===== src/rtl/rr_arbiter_8.sv =====
// Eight-way round-robin arbiter with registered one-hot grant, 1-cycle latency from request in IDLE.
// No backpressure: a grant is released on request drop, enab low or hold timeout, then one dead cycle.
module rr_arbiter_8 #(
   parameter int MAX_HOLD = 15,
   parameter int CNT_W    = 4
) (
   input  logic       clk,
   input  logic       rst,
   input  logic       enab,
   input  logic [7:0] req,
   output logic [7:0] gnt,
   output logic [2:0] gnt_idx,
   output logic       gnt_valid
);

   localparam logic ST_IDLE  = 1'b0;
   localparam logic ST_GRANT = 1'b1;

   localparam bit             TIMED     = (MAX_HOLD != 0);
   localparam logic [CNT_W-1:0] HOLD_LAST = CNT_W'(MAX_HOLD - 1);

   logic             state;
   logic [2:0]       ptr;
   logic [CNT_W-1:0] hold_cnt;

   logic [15:0] req_dbl;
   logic [7:0]  req_rot;
   logic        found;
   logic [2:0]  off;
   logic [2:0]  sel;
   logic        release_now;

   // Rotate so that bit 0 of req_rot is the requester at ptr; first set bit wins.
   assign req_dbl = {req, req} >> ptr;
   assign req_rot = req_dbl[7:0];

   always_comb begin
      found = 1'b0;
      off   = 3'd0;
      for (int i = 0; i < 8; i++) begin
         if (!found && req_rot[i]) begin
            found = 1'b1;
            off   = i[2:0];
         end
      end
   end

   assign sel = ptr + off;

   assign release_now = !req[gnt_idx] || !enab || (TIMED && (hold_cnt == HOLD_LAST));

   always_ff @(posedge clk) begin
      if (rst) begin
         state     <= ST_IDLE;
         ptr       <= 3'd0;
         hold_cnt  <= '0;
         gnt       <= 8'h00;
         gnt_idx   <= 3'd0;
         gnt_valid <= 1'b0;
      end else begin
         case (state)
            ST_IDLE: begin
               if (enab && found) begin
                  state     <= ST_GRANT;
                  gnt       <= 8'h01 << sel;
                  gnt_idx   <= sel;
                  gnt_valid <= 1'b1;
                  hold_cnt  <= '0;
               end
            end
            default: begin
               if (release_now) begin
                  // gnt_idx is left holding the last winner.
                  state     <= ST_IDLE;
                  gnt       <= 8'h00;
                  gnt_valid <= 1'b0;
                  ptr       <= gnt_idx + 3'd1;
               end else if (TIMED) begin
                  hold_cnt <= hold_cnt + 1'b1;
               end
            end
         endcase
      end
   end

endmodule


===== config.mk =====
export PLATFORM = asap7
export DESIGN_NAME = rr_arbiter_8
export DESIGN_NICKNAME = d
export VERILOG_FILES = /design/src/rtl/rr_arbiter_8.sv
export SDC_FILE = /design/constraint.sdc
export NUM_CORES = 1
export LEC_CHECK = 0
export BUFFER_PORTS_ARGS = -buffer_cell BUFx2_ASAP7_75t_R
export CORE_MARGIN = 0.5
export CORE_UTILIZATION = 40
export CORNER = TC
export DETAILED_ROUTE_END_ITERATION = 8
export PLACE_DENSITY = 0.66
export SLEW_MARGIN = 25
export SYNTH_ARGS = -nofsm -noshare
export SYNTH_HDL_FRONTEND = slang
export SYNTH_SLANG_ARGS = --single-unit

===== constraint.sdc =====
# times in ps, capacitances in fF
create_clock -name clk -period 1180 [get_ports clk]
set_input_delay 236 -clock clk [delete_from_list [all_inputs] [get_ports clk]]
set_output_delay 236 -clock clk [all_outputs]
set_load 0.5 [all_outputs]

# Word level (Yosys, flattened, before mapping)

Index checks and enable logic that the tools add are counted.

$add $sub $neg: 3
$lt $le $gt $ge: 1
Mux-type cells: 29
Shift operators: 2
Reduce and logical (&&, ||, !) cells: 24
Equal/unequal tests: 3
Bitwise gates (word level): 1

Operators by type and width:

| operator                                                              | number |
|---|---|
| 8-bit 2-to-1 mux                                                      | 3 |
| 3-bit 2-to-1 mux                                                      | 6 |
| 1-bit 2-to-1 mux                                                      | 16 |
| 16-bit by 3-bit right shift with 8-bit output                         | 1 |
| 4-bit 2-to-1 mux                                                      | 3 |
| 1-bit zero test                                                       | 9 |
| 1-bit logical AND                                                     | 8 |
| 2-bit AND reduction                                                   | 4 |
| 1-bit by 3-bit << shifter with 8-bit output (first input constant)    | 1 |
| 4-bit by 1-bit adder with 4-bit output (second input constant)        | 1 |
| 4-bit == test (second input constant)                                 | 1 |
| 3-bit by 4-bit < comparator with 1-bit output (second input constant) | 1 |
| 3-bit by 1-bit adder with 3-bit output (second input constant)        | 1 |
| 3-bit adder                                                           | 1 |
| 1-bit binary-select mux with 3-bit select                             | 1 |
| 1-bit logical OR                                                      | 2 |
| 2-bit by 1-bit != test with 1-bit output (second input constant)      | 1 |
| 2-bit != test (second input constant)                                 | 1 |
| 2-bit nonzero test                                                    | 1 |
| 1-bit inverter                                                        | 1 |

Word-level logic and storage cells: 69
Output and inout bits: 12
Register bits after elaboration: 20
Bits of input ports: 11

# Logic depth before layout (Yosys ltp)

Gate-level depths: netlist of the first run.

Depth in word-level cells: 27
Depth in mapped cells: 14
Depth with buffers taken out: 12

# Least setup slack after synthesis of the first run

OpenSTA, ideal clock, no wires.

Path type: input port to flip-flop
Start point: in req[6]
End point: reg gnt[1]
Setup slack: 591.4 ps
Data arrival time: 568.0 ps
Setup time: 20.6 ps
Stages on the path: 13
Path buffers: 1
Data required time: 1159.4 ps
Cell sequence: BUFx2 AND2x2 AO211x2 AO221x1 OA211x2 NOR2x1 AO22x1 NAND2x1 FAx1 XNOR2x2 XNOR2x1 AND3x1 AO32x1

Cells in the longest elaborated chain, start to end: 27
Elaborated cells on any way between the ends: 43
Classes of those cells: add/sub: 1; eq/ne: 1; shift: 2; mux: 19; reduce/logical: 20

RTL lines:

| what                                          | RTL line | text |
|---|---|---|
| start, declared                               | 10       | `input logic [7:0] req,` |
| 16-bit by 3-bit right shift with 8-bit output | 34       | `assign req_dbl = {req, req} >> ptr;` |
| 1-bit 2-to-1 mux                              | 41       | `if (!found && req_rot[i]) begin` |
| 1-bit zero test                               | 41       |  |
| 1-bit logical AND                             | 41       |  |
| 1-bit 2-to-1 mux                              | 41       |  |
| 1-bit zero test                               | 41       |  |
| 1-bit logical AND                             | 41       |  |
| 1-bit 2-to-1 mux                              | 41       |  |
| [11 not listed]                               | --       |  |
| 1-bit 2-to-1 mux                              | 41       |  |
| 1-bit zero test                               | 41       |  |
| 1-bit logical AND                             | 41       |  |
| 3-bit 2-to-1 mux                              | 41       |  |
| 3-bit adder                                   | 48       | `assign sel = ptr + off;` |
| 1-bit by 3-bit << shifter with 8-bit output   | 65       | `gnt <= 8'h01 << sel;` |
| 8-bit 2-to-1 mux                              | 63       | `if (enab && found) begin` |
| 8-bit 2-to-1 mux                              | 61       | `case (state)` |
| end signal, assigned                          | 65       |  |
| end, declared                                 | 11       | `output logic [7:0] gnt,` |

Parallel ways exist; a longest one is shown, timed or not. The select of a mux whose other input is x is not followed.
A chain may end at the register's enable or synchronous reset.

# Worst setup path in the final report of the first run

Start point: in req[0]
End point: reg gnt[2]

Same word-level chain as after synthesis.

==> impl_metrics.tcl, run 1 <==
set metrics [dict create \
    status "finished, final reports clean" \
    fin_skew_ps 5.52 \
    drt-total-wl_um 459 \
    synthAdderAreaFrac_pct 0.739 \
    avgViaCountPerCell 6.47 \
    die-area_um2 86.7 \
    p_leak_nw 23.1 \
    grt_pass1_wl_um 767 \
    syn_inst 221 \
    netlist-cell-type-count 35 \
    path_class "primary input to flip-flop" \
    setup_viol 0 \
    synth_area_leaders "DFFHQNx1 (21%), OA211x2 (6.8%), AND2x2 (4.7%)" \
    rsz0062_at_grt "no" \
    yosys.area_share.xor_xnor_pct 6.07 \
    ys_warn_count 1 \
    fin_crit_ps 553 \
    drt_first_pass_iters 4 \
    postCtsHoldBufs 0 \
    nets 245 \
    wl_m4_um 20 \
    ys_seq_area_share_pct 21.1 \
    grt_usage_pct 6.63 \
    ir_drop_v 0.000507 \
    cts_resized 0 \
    dp_hpwl_um 354 \
    clk_latency_ps 49 \
    place_congestion 0.506 \
    drc 0 \
    final-hold-violation-count 0 \
    worst_pin_slew_ps 110 \
    clock_sink_count 20 \
    netlist_area_um2 27.6 \
    synthesis.nets 233 \
    drive_gt1_share_pct 39.2 \
    ff_latch_area_um2 5.83 \
    synth-simple-area-share_pct 27.1 \
    critPathRequiredTime_ps 1217 \
    grt_pass1_vias 1785 \
    clkTransAtPathRegs_ps 39 \
    grt_max_degree 30 \
    final_area_um2 29.5 \
    placed_cell_area_um2 29.2 \
    tns_ps 0 \
    cts.path.max_buffers 2 \
    layout_common_cells "BUFx2 (25), INVx1 (22), DFFHQNx1 (20)" \
    slew_headroom_pct 65.5 \
    gr-total-overflow 0 \
    fin_crit_sh_pct 46.9 \
    initial_core_util_pct 41.3 \
    htree_levels 1 \
    initialDrtViolationCount 84 \
    hp-class "flip-flop to flip-flop" \
    rows 30 \
    synth_compound_area_share_pct 34.4 \
    wl_m3_um 224 \
    ant_nets 0 \
    clock.fmax_mhz 1810 \
    startpoint_type "primary input" \
    chipHeight_um 9.31 \
    power.density_mw_per_mm2 2140 \
    io_pins 23 \
    cts-root-buf "BUFx2" \
    area_growth_pct 6.81 \
    synth_seq_cells 20 \
    wl_per_cell_um 1.57 \
    cp.arrival_ps 590 \
    num_vias 1890 \
    cts_tree "built" \
    core_region_area_um2 66.9 \
    multi_input_area_um2 18.9 \
    layout_commonest_cell "BUFx2" \
    cts_buffers 3 \
    endpoint_kind "flip-flop" \
    drv_cap 0 \
    die_w_um 9.31 \
    portBuffers 22 \
    cts_setup_buffers 0 \
    n_antenna_cell 0 \
    filler_cell_count 350 \
    m2_length_um 203 \
    yosys.area.top_type "DFFHQNx1" \
    slew_viol_final 0 \
    syn_area_per_cell_um2 0.125 \
    synth_comb_area_leader "compound AO/OA/AOI/OAI gates" \
    crit_fanout 8 \
    synth_top_area_share_pct 21.1 \
]
## Yosys cell counts
| library cell | count |
|---|---|
| INVx1 | 22 |
| DFFHQNx1 | 20 |
| OA211x2 | 16 |
| AND2x2 | 15 |
| NAND2x1 | 13 |
| NOR2x1 | 13 |
| AO21x1 | 11 |
| AO32x1 | 10 |
| OR3x1 | 10 |
| OR2x2 | 9 |
| AO22x1 | 8 |
| OA21x2 | 8 |
| AOI21x1 | 7 |
| BUFx2 | 7 |
| AOI211x1 | 5 |
| BUFx3 | 5 |
| OAI21x1 | 5 |
| XNOR2x2 | 5 |
| AO211x2 | 4 |
| XNOR2x1 | 4 |
| AND3x1 | 3 |
| BUFx12f | 3 |
| NOR3x1 | 3 |
| AND2x4 | 2 |
| AO221x1 | 2 |
| NOR3x2 | 2 |
| AOI22x1 | 1 |
| BUFx4f | 1 |
| FAx1 | 1 |
| INVx5 | 1 |
| NAND3x2 | 1 |
| OR4x1 | 1 |
| OR4x2 | 1 |
| OR5x1 | 1 |
| XOR2x1 | 1 |
## kinds of logic after synthesis
logic type      after synthesis
flops                        20
compound gates               77
buf+inv                      39
xor+xnor                     10
fa+ha+maj                     1
simple gates                 74
## power breakdown
group | switching [mW] | internal, mW | leakage (nW) | total [mW]
logic | 0.0151 | 0.0142 | 18.3 | 0.0293
clock network | 0.00668 | 0.00300 | 0.281 | 0.00967
registers | 0.00205 | 0.0222 | 4.44 | 0.0243
total | 0.0238 | 0.0394 | 23.1 | 0.0632
## flip-flops by register name, indices dropped and copies added (netlist names)
name / cells
gnt: 8
hold_cnt: 4
state: 1
gnt_valid: 1
ptr: 3
gnt_idx: 3
## final timing paths
kind / depth (start not counted) / from / endpoint / slack [ps]
max: 13 / req[0] / gnt[2] / 627
min: 2 / gnt[5] / gnt[5] / 62
max reg2reg: 12 / ptr[0] / gnt[2] / 683
min reg2reg: 2 / gnt[5] / gnt[5] / 62
## through the flow
stage               utilization (%)  std cells  hold slack [ps]  power (mW)  setup WS [ps]
finish                         44.1        292             61.7      0.0632            627
global route                   44.1        292             64.6      0.0653            615
CTS                            44.1        292             62.3      0.0634            627
detailed placement             43.7        288             63.8      0.0545            570
global placement               43.7        288             63.3      0.0545            572
floorplan                         -        221             59.3      0.0526            591
## layout make-up
cell class / instances / area share, %
Inverter: 23 / 3.61
Clock inverter: 1 / 0.247
Timing Repair Buffer: 23 / 5.73
Clock buffer: 3 / 0.741
Sequential cell: 20 / 19.8
Tap cell: 60 / 5.93
Multi-Input combinational cell: 162 / 64.0
## critical path, cell delays in order
cell     delay (ps)
BUFx2            30
AND2x2           29
AOI21x1          14
AO221x1          40
OA211x2          40
NOR2x1           12
AO22x1           24
NAND2x1          12
FAx1             27
XNOR2x2          43
XNOR2x1          24
AND2x2           31
AO32x1           25
## per-layer routing
metal  vias to the layer above  GRT usage (%)  share of wire (%)
M2                        1010           16.1                 44
M3                          71           13.1                 49
M6                           0              0                  0
M1                         792              -                  -
M4                          17           1.46                4.4
M7                           -              0                  0
M5                           0           1.37                2.2
(Power assumes the default switching activity.)
==> run 2, diff against run 1 <==
--- a/config.mk
+++ b/config.mk
@@ -5,12 +5,13 @@
 export SDC_FILE = /design/constraint.sdc
 export NUM_CORES = 1
 export LEC_CHECK = 0
+export ABC_AREA = 1
 export BUFFER_PORTS_ARGS = -buffer_cell BUFx2_ASAP7_75t_R
 export CORE_MARGIN = 0.5
 export CORE_UTILIZATION = 40
 export CORNER = TC
 export DETAILED_ROUTE_END_ITERATION = 8
-export PLACE_DENSITY = 0.66
+export PLACE_DENSITY = 0.65
 export SLEW_MARGIN = 25
 export SYNTH_ARGS = -nofsm -noshare
 export SYNTH_HDL_FRONTEND = slang
==> constraint.sdc (replaced) <==
# times in ps, capacitances in fF
create_clock -name clk -period 535 [get_ports clk]
set_input_delay 107 -clock clk [delete_from_list [all_inputs] [get_ports clk]]
set_output_delay 107 -clock clk [all_outputs]
set_load 0.5 [all_outputs]
==> impl_metrics.tcl, run 2 <==
set metrics [dict create \
    drc 0 \
    worst_pin_slew_ps 104 \
    placed_cell_area_um2 36.2 \
    clk_latency_ps 48 \
    grt_pass1_wl_um 993 \
    wl_per_cell_um 1.58 \
    core_region_area_um2 81.3 \
    endpoint_kind "flip-flop" \
    setup_viol 0 \
    final-hold-violation-count 0 \
    power.density_mw_per_mm2 5060 \
    cts_resized 0 \
    fin_skew_ps 4.09 \
    layout_common_cells "NAND2x1 (51), AOI21x1 (48), INVx1 (31)" \
    path_class "flip-flop to flip-flop" \
    filler_cell_count 440 \
    syn_inst 281 \
    max_stage_delay_ps 101 \
    yosys.area.top_type "DFFHQNx1" \
    slew_headroom_pct 67.4 \
    post-place-ws_ps 52.5 \
    crit_fanout 16 \
    clock_sink_count 20 \
    cts_tree "built" \
    path_buf_inv 1 \
    num_vias 2330 \
    dominantRegCellSynth "DFFHQNx1" \
    clock.fmax_mhz 2090 \
    worst_slack_ps 57.6 \
    cp.arrival_ps 513 \
    status "finished, final reports clean" \
    nets 314 \
    io_pins 23 \
    avgViaCountPerCell 6.35 \
    cts_buffers 3 \
    cts-root-buf "BUFx2" \
    grt_usage_pct 7.49 \
    final_area_um2 36.5 \
    crit_chain "BUFx6f, NAND2x1, AOI21x1, OAI21x1, NAND2x2, NOR2x2, NAND2x2, NOR3x2, OAI21x1, FAx1, XNOR2x2, XNOR2x2, NOR2x2, NAND3x1, AOI21x1" \
    holdWs_ps 68.7 \
    tns_ps 0 \
    crit_family "simple AND/OR/NAND/NOR gates" \
    drv_cap 0 \
    area_growth_pct 7.61 \
    postCtsHoldBufs 0 \
    rows 33 \
    grt_pass1_vias 2171 \
    synth_top_area_share_pct 17.2 \
    synth_area_leaders "DFFHQNx1 (17%), AOI21x1 (17%), NAND2x1 (13%)" \
    synth_seq_cells 20 \
    ir_drop_v 0.00165 \
    fin_crit_ps 477 \
    die-area_um2 104 \
    die_w_um 10.2 \
    drive_gt1_share_pct 29.2 \
    clkTransAtPathRegs_ps 36 \
    hp-class "flip-flop to flip-flop" \
    critPathSlowestCell "DFFHQNx1" \
    layout_commonest_cell "NAND2x1" \
    reg_top3 "gnt (8), hold_cnt (4)" \
    startpoint_type "flip-flop" \
    largest_reg_flops 8 \
    p_leak_nw 29.0 \
    yosysMostFrequentCell "NAND2x1" \
    place_congestion 0.510 \
    rsz0062_at_grt "no" \
    initial_core_util_pct 41.7 \
    dp_hpwl_um 474 \
    top_register "gnt" \
    portBuffers 22 \
    ys_warn_count 1 \
    netlist_area_um2 33.9 \
    cts.path.max_buffers 2 \
    n_antenna_cell 0 \
    initialDrtViolationCount 31 \
    ys_seq_area_share_pct 17.2 \
    synthesis.nets 293 \
    fin_crit_sh_pct 89.2 \
    syn_area_per_cell_um2 0.121 \
    cts_setup_buffers 0 \
    grt_max_degree 20 \
    netlist-cell-type-count 36 \
    critPathRequiredTime_ps 571 \
    slew_viol_final 0 \
    drt_first_pass_iters 2 \
    synth_common_cells "NAND2x1 (51), AOI21x1 (48), INVx1 (31)" \
    chipHeight_um 10.2 \
    async_reset_ff_share_pct 0 \
    htree_levels 1 \
    drt-total-wl_um 580 \
    ant_nets 0 \
    totalPowerFinal_uw 185 \
    gr-total-overflow 0 \
]
## run 2: cell count changes after synthesis, sizes merged, moves of 7 or more
cell   change
OA211     -15
OR2        -9
NAND3     +11
INV       +14
AOI21     +41
AO22       -8
AND2      -12
NAND2     +52
OAI21     +21
XNOR2      -7
AO32      -10
## run 2: path summary, 6_finish.rpt
| kind | depth (start not counted) | slack [ps] | endpoint | from |
|---|---|---|---|---|
| hold reg to reg | 3 | 69 | gnt[2] | gnt[2] |
| hold / removal | 3 | 69 | gnt[2] | gnt[2] |
| setup reg to reg | 15 | 58 | gnt[0] | ptr[0] |
| setup / recovery | 15 | 58 | gnt[0] | ptr[0] |
## run 2: kinds of logic (layout without fill, tap and decap cells)
logic type               after synthesis  after routing  synth area share (%)
AND/OR/NAND/NOR                      108            108                  35.2
flip-flops                            20             20                  17.2
adder cells (fa/ha/maj)                1              1                 0.602
buffers and inverters                 49             69                  11.2
AO/OA/AOI/OAI                         95             95                  32.0
XOR/XNOR                               8              8                  3.78
## run 2: through the flow
step,instances,utilization (%)
2_1_floorplan,281,-
3_3_place_gp,363,44.5
3_5_place_dp,363,44.5
4_1_cts,367,44.9
5_1_grt,367,44.9
6_report,367,44.9
## run 2: tightest hold or removal path, cell delays in order (launching register included)
cell and delay, ps:
DFFHQNx1 53, INVx1 11, NAND2x1 13, AOI21x1 10
## run 2: cell type report
| class | instances | area [um2] | share of cell area, % |
|---|---|---|---|
| clock buffers | 4 | 0.335 | 0.919 |
| well taps | 66 | 1.92 | 5.27 |
| inverters | 37 | 1.94 | 5.31 |
| flip-flops and latches | 20 | 5.83 | 16.0 |
| multi-input cells | 212 | 24.3 | 66.5 |
| repair buffers | 28 | 2.19 | 5.99 |
## run 2: power by group
part | internal, mW | switching [mW]
Sequential | 0.0493 | 0.00419
Combinational | 0.0385 | 0.0690
Clock | 0.00921 | 0.0144
Total | 0.0970 | 0.0876
## run 2: layer usage
metal | track usage (%) | vias up | wire, um
M1 | - | 956 | -
M2 | 19.3 | 1262 | 250
M3 | 14.4 | 101 | 281
M4 | 1.16 | 11 | 40
M5 | 1.37 | 0 | 8
M6 | 0 | 0 | 0
M7 | 0 | - | 0
